### config.mk
export PLATFORM = ihp-sg13g2
export DESIGN_NAME = gb_fb_writer
export DESIGN_NICKNAME = d
export VERILOG_FILES = /design/src/rtl/gb_ppu_pkg.sv /design/src/rtl/gb_fb_fifo.sv /design/src/rtl/gb_fb_writer.sv
export SDC_FILE = /design/constraint.sdc
export NUM_CORES = 1
export LEC_CHECK = 0
export BUFFER_PORTS_ARGS = -buffer_cell sg13g2_buf_4
export CAP_MARGIN = 10
export CORE_MARGIN = 20
export CORE_UTILIZATION = 59
export CTS_CLUSTER_SIZE = 7
export DETAILED_ROUTE_END_ITERATION = 6
export MAX_ROUTING_LAYER = Metal4
export PLACE_DENSITY = 0.83
export SLEW_MARGIN = 20
export SYNTH_ARGS = -nofsm -noshare
export SYNTH_HDL_FRONTEND = slang
export SYNTH_SLANG_ARGS = --single-unit
### constraint.sdc
create_clock -name clk -period 2.6 [get_ports clk]
set_input_delay 0.13 -clock clk [delete_from_list [all_inputs] [get_ports clk]]
set_output_delay 0.13 -clock clk [all_outputs]
set_load 0.05 [all_outputs]
### src/rtl/gb_ppu_pkg.sv
// Shared PPU definitions: mode encoding, visible geometry and palette lookup.
package gb_ppu_pkg;

    typedef enum logic [1:0] {
        H_BLANK = 2'd0,
        V_BLANK = 2'd1,
        SCAN    = 2'd2,
        DRAW    = 2'd3
    } PPU_STATES_t;

    localparam int LINE_PX        = 160;
    localparam int LINES          = 144;
    localparam int WORDS_PER_LINE = 10;

    function automatic logic [1:0] bgp_shade(input logic [7:0] bgp, input logic [1:0] idx);
        return bgp[{idx, 1'b0} +: 2];
    endfunction

endpackage

### src/rtl/gb_fb_fifo.sv
// First-word-fall-through sync FIFO holding pending framebuffer writes {addr, data}.
module gb_fb_fifo #(
    parameter int DEPTH = 4,
    parameter int WIDTH = 64
) (
    input  logic             clk,
    input  logic             rst,
    input  logic             push,
    input  logic [WIDTH-1:0] push_data,
    input  logic             pop,
    output logic [WIDTH-1:0] head,
    output logic             full,
    output logic             empty,
    output logic             drop
);
    import gb_ppu_pkg::*;

    localparam int AW = (DEPTH > 1) ? $clog2(DEPTH) : 1;

    logic [AW-1:0]    wr_ptr_q, wr_ptr_d;
    logic [AW-1:0]    rd_ptr_q, rd_ptr_d;
    logic [AW:0]      count_q, count_d;
    logic [WIDTH-1:0] mem_q [DEPTH];
    logic             do_push, do_pop;

    assign full  = (count_q == (AW+1)'(DEPTH));
    assign empty = (count_q == '0);
    assign head  = mem_q[rd_ptr_q];

    always_comb begin
        do_pop   = pop && !empty;
        // A full FIFO still accepts a push when the head leaves in the same cycle.
        do_push  = push && (!full || do_pop);
        drop     = push && !do_push;
        wr_ptr_d = do_push ? wr_ptr_q + 1'b1 : wr_ptr_q;
        rd_ptr_d = do_pop  ? rd_ptr_q + 1'b1 : rd_ptr_q;
        count_d  = count_q;
        if (do_push && !do_pop) begin
            count_d = count_q + 1'b1;
        end else if (!do_push && do_pop) begin
            count_d = count_q - 1'b1;
        end
    end

    always_ff @(posedge clk) begin
        if (!rst) begin
            wr_ptr_q <= '0;
            rd_ptr_q <= '0;
            count_q  <= '0;
        end else begin
            wr_ptr_q <= wr_ptr_d;
            rd_ptr_q <= rd_ptr_d;
            count_q  <= count_d;
        end
    end

    always_ff @(posedge clk) begin
        if (do_push) begin
            mem_q[wr_ptr_q] <= push_data;
        end
    end

endmodule

### src/rtl/gb_fb_writer.sv
// PPU pixel sink: palette-maps colour indices, packs 16 shades per word and
// streams the words into the framebuffer through an Avalon-MM write master.
module gb_fb_writer #(
    parameter logic [31:0] FB_BASE    = 32'h0000_0000,
    parameter int          FIFO_DEPTH = 4,
    parameter int          LINE_PX    = gb_ppu_pkg::LINE_PX,
    parameter int          LINES      = gb_ppu_pkg::LINES
) (
    input  logic        clk,
    input  logic        rst,
    input  logic        lcd_en,
    input  logic [1:0]  ppu_mode,
    input  logic [7:0]  bgp,
    input  logic [1:0]  px_in,
    input  logic        px_valid,
    output logic [31:0] fb_address,
    output logic [31:0] fb_writedata,
    output logic        fb_write,
    input  logic        fb_waitrequest,
    output logic        frame_done,
    output logic        overflow
);
    import gb_ppu_pkg::*;

    localparam int X_W = $clog2(LINE_PX + 1);
    localparam int Y_W = $clog2(LINES + 1);
    localparam logic [X_W-1:0] LINE_PX_X = X_W'(LINE_PX);
    localparam logic [Y_W-1:0] LINES_Y   = Y_W'(LINES);

    logic [X_W-1:0] x_q, x_d;
    logic [Y_W-1:0] y_q, y_d;
    logic [3:0]     word_idx_q, word_idx_d;
    logic [31:0]    pack_q, pack_d;
    logic [1:0]     mode_q, mode_d;
    logic           armed_q, armed_d;
    logic           frame_done_q, frame_done_d;
    logic           overflow_q, overflow_d;

    logic           accept, line_end, frame_end;
    logic           push, pop;
    logic [31:0]    push_addr, push_data;
    logic [15:0]    lin_word;
    logic [63:0]    fifo_head;
    logic           fifo_full, fifo_empty, fifo_drop;

    always_comb begin
        x_d          = x_q;
        y_d          = y_q;
        word_idx_d   = word_idx_q;
        pack_d       = pack_q;
        mode_d       = ppu_mode;
        armed_d      = armed_q;
        frame_done_d = 1'b0;
        overflow_d   = overflow_q | fifo_drop;
        push         = 1'b0;
        push_data    = pack_q;

        accept    = px_valid && lcd_en && (ppu_mode == DRAW) &&
                    (x_q < LINE_PX_X) && (y_q < LINES_Y);
        line_end  = lcd_en && (mode_q == DRAW) && (ppu_mode == H_BLANK);
        frame_end = lcd_en && (((ppu_mode == V_BLANK) && (mode_q != V_BLANK)) ||
                               (y_q == LINES_Y));

        lin_word  = 16'(y_q) * 16'(WORDS_PER_LINE) + 16'(word_idx_q);
        push_addr = FB_BASE + {14'd0, lin_word, 2'b00};

        if (!lcd_en) begin
            x_d        = '0;
            y_d        = '0;
            word_idx_d = '0;
            pack_d     = '0;
        end else begin
            // Any DRAW activity re-arms frame_done so each frame pulses it once.
            if (ppu_mode == DRAW) begin
                armed_d = 1'b1;
            end
            if (accept) begin
                push_data[{x_q[3:0], 1'b0} +: 2] = bgp_shade(bgp, px_in);
                x_d = x_q + 1'b1;
                if (x_q[3:0] == 4'hF) begin
                    push       = 1'b1;
                    pack_d     = '0;
                    word_idx_d = word_idx_q + 1'b1;
                end else begin
                    pack_d = push_data;
                end
            end
            if (line_end) begin
                // Unused upper pack bits are already zero, giving the padding.
                push       = (x_q[3:0] != 4'h0);
                push_data  = pack_q;
                x_d        = '0;
                word_idx_d = '0;
                pack_d     = '0;
                if (y_q < LINES_Y) begin
                    y_d = y_q + 1'b1;
                end
            end
            if (frame_end) begin
                y_d = '0;
                if (armed_q) begin
                    frame_done_d = 1'b1;
                    armed_d      = 1'b0;
                end
            end
        end
    end

    always_ff @(posedge clk) begin
        if (!rst) begin
            x_q          <= '0;
            y_q          <= '0;
            word_idx_q   <= '0;
            pack_q       <= '0;
            mode_q       <= H_BLANK;
            armed_q      <= 1'b1;
            frame_done_q <= 1'b0;
            overflow_q   <= 1'b0;
        end else begin
            x_q          <= x_d;
            y_q          <= y_d;
            word_idx_q   <= word_idx_d;
            pack_q       <= pack_d;
            mode_q       <= mode_d;
            armed_q      <= armed_d;
            frame_done_q <= frame_done_d;
            overflow_q   <= overflow_d;
        end
    end

    gb_fb_fifo #(
        .DEPTH (FIFO_DEPTH),
        .WIDTH (64)
    ) u_fifo (
        .clk       (clk),
        .rst       (rst),
        .push      (push),
        .push_data ({push_addr, push_data}),
        .pop       (pop),
        .head      (fifo_head),
        .full      (fifo_full),
        .empty     (fifo_empty),
        .drop      (fifo_drop)
    );

    // Head is masked while empty so the bus idles at FB_BASE with zero data.
    assign fb_write     = !fifo_empty;
    assign pop          = fb_write && !fb_waitrequest;
    assign fb_address   = fifo_empty ? FB_BASE : fifo_head[63:32];
    assign fb_writedata = fifo_empty ? 32'h0   : fifo_head[31:0];
    assign frame_done   = frame_done_q;
    assign overflow     = overflow_q;

endmodule

==> flow_summary_export.csv <==
group,metric,value,unit
pwr,power_density,327,nW/um2
critical_path,worst_setup_path_end_kind,"register",
final_layout,postLayoutCoreUtil,73.5,%
critical_path,rr_startpoint,"x_q[0]",
hold_path,hold_class,"in2reg",
clocking,root_buffer,"buf_8",
clocking,cts_hold_buf,4,
critical_path,critPathMaxFanout,8,
final_layout,insertedDiodeCount,0,
logic_synthesis,ys.warnings.count,1,
floorplanning,fp.dieH,235,um
hold_path,worstHoldStart,"fb_waitrequest",
clocking,post-cts-setup-buffers,0,
floorplanning,die-area,55300,um2
routing,wirelength,41400,um
logic_synthesis,netlist_top_cells_area,"dfrbpq_1 (53%), o21ai_1 (8.0%), mux4_1 (7.5%)",
placement,dpl_worst_slack,0.585,ns
critical_path,cp_data_required_time,2.76,ns
pwr,power_leakage,787,nW
clocking,cts_tree,"done",
pwr,finalPower,8.84,mW
timing,rsz0062_at_grt,"no",
grt,first_global_vias,9745,
clocking,clockBufferDepth,3,
clocking,cts_resized,0,
critical_path,arrival,2.26,ns
final_layout,num-fill-cells,1576,
routing,num_vias,9558,
logic_synthesis,netlist_area,22500,um2
job,maxCapViolCount,0,
timing,slew_violations,0,
grt,grt_pass1_wl,65000,um
routing,ant_nets,0,
timing,min_period_over_period,81.0,%
timing,fmax,475,MHz
grt,grt_max_degree,9,
timing,fin_setup_tns,0,ns
logic_synthesis,syn_inst,1260,
status,status,"finished, final reports clean",
logic_synthesis,synth_seq_cells,242,
placement,placedCellCount,1574,
critical_path,critPathKind,"reg2reg",
clocking,clkTransAtPathRegs,0.02,ns
routing,dr.pass1.iters,5,
critical_path,worst-r2r-setup-slack,0.49,ns
final_layout,fin_area,27100,um2
final_layout,syn2layout_area_growth,20.5,%
floorplanning,io_pins,84,
placement,hpwlAfterDp,31000,um
floorplanning,initial_utilization,61.0,%
final_layout,final_cell_mix,"dfrbpq_1 (242), tiehi (242), nand2_1 (201), o21ai_1 (198), buf_1 (113)",
logic_synthesis,yosysTopAreaCellShare,52.7,%
routing,wl_per_cell,25.4,um
timing,finalHoldViolations,0,
timing,setup_ws,0.494,ns
grt,track_usage,13.5,%
routing,drc_errors,0,
logic_synthesis,seq_area_frac_synth,52.7,%
timing,worstMarginPinSlew,0.707,ns
logic_synthesis,synth_area_per_cell,17.8,um2
critical_path,reg2reg_to,"u_fifo.mem_q[1][36]",
placement,place_congestion,0.601,
final_layout,layout-drive-gt1-share,8.72,%
floorplanning,rows,50,
hold_path,hold_depth,3,
timing,relSlewSlack,71.8,%
timing,fin_crit,2.11,ns
routing,drt_iter0_markers,545,
clocking,cts_buffers,44,
grt,overflow,0,
clocking,clk_latency,0.30,ns
timing,drv_fanout,0,
placement,placed_cell_area,24900,um2
logic_synthesis,yosysUniqueCellTypes,39,
final_layout,finalNetCount,1642,
floorplanning,die_w,235,um
placement,port_buffers,63,
hold_path,hold_end,"u_fifo.count_q[2]",
grt,grt_antenna_before_repair,0,
critical_path,rr_worst_depth,8,
floorplanning,tap_cells,0,
floorplanning,coreArea,36800,um2
timing,fin_hold_ws,0.0484,ns
timing,finalSetupViolCount,0,
routing,viasPerCell,5.87,
clocking,cts_sinks,242,
clocking,h-tree-depth,3,
pwr,ir_drop,6.38,mV
critical_path,critPathLaunchType,"register",
logic_synthesis,yosysTopAreaCell,"dfrbpq_1",
final_layout,finalNonFillerCells,1629,
timing,fin_skew,0.00533,ns
## cell families (layout without fill, tap and decap cells)
kind of cell	Yosys count	after routing	synth area share [%]
buffers and inverters	158	267	6.24
AND/OR/NAND/NOR	487	487	17.9
AO/OA/AOI/OAI	262	262	11.0
flip-flops	242	242	52.7
other	2	262	0.0646
multiplexers	71	71	9.64
XOR/XNOR	38	38	2.45
## area by class of cell
class | count | area [um2] | share of cell area, %
inverters | 27 | 149 | 0.550
clock buffers | 50 | 2050 | 7.57
flip-flops and latches | 242 | 11900 | 43.8
multi-input cells | 858 | 9200 | 34.0
repair buffers | 190 | 1910 | 7.07
tie cells | 262 | 1900 | 7.02
## state kept, by name, summed over array words and instances (netlist names), named ones only
register,cells
x_q,8
y_q,8
u_fifo.mem_q,176
overflow,1
armed_q,1
word_idx_q,4
mode_q,2
u_fifo.count_q,3
u_fifo.wr_ptr_q,2
u_fifo.rd_ptr_q,2
pack_q,32
frame_done,1
## worst max path at each step
stage	start	end	depth (start not counted)
floorplan	register	fb_address[10]	4
global placement	y_q[1]	u_fifo.mem_q[2][41]	9
detailed placement	x_q[0]	u_fifo.mem_q[1][9]	9
CTS	x_q[0]	u_fifo.mem_q[1][36]	8
global route	x_q[0]	u_fifo.mem_q[1][36]	8
finish	x_q[0]	u_fifo.mem_q[1][36]	8
## synth_stat cells (all sizes together)
cell	number
dfrbpq	242
nand3b	2
nand4	14
nand2b	13
nor3	33
xor2	15
a21o	5
nand3	22
or2	4
a221oi	5
a21oi	48
xnor2	23
tielo	1
and3	5
tiehi	1
mux2	27
nor2	96
mux4	44
and2	15
buf	131
a22oi	6
and4	1
nand2	209
or4	1
o21ai	198
inv	27
nor2b	57
or3	4
nor4	11
## report_power, final
group          internal, mW  total (mW)  switching [mW]
clock network          2.51        3.66            1.16
logic                0.0284       0.134           0.105
registers              5.05        5.05         0.00136
total                  7.58        8.84            1.26
## routing by layer
layer	GRT usage (%)	wire length [um]	part of all wire, %	vias to the layer above
Metal5	-	0	0	-
Metal4	0.183	1040	2.5	0
Metal3	14.5	16900	41	169
Metal2	25.5	23400	57	4406
Metal1	-	-	-	4983
## critical path, stage by stage, from the launching register on
cell	delay (ns)
dfrbpq_1	0.27
nand4_1	0.40
inv_1	0.14
a21o_2	0.16
nand4_1	0.31
buf_1	0.27
buf_2	0.13
buf_1	0.15
o21ai_1	0.13
No activity file was read; power rests on OpenSTA's default activity.
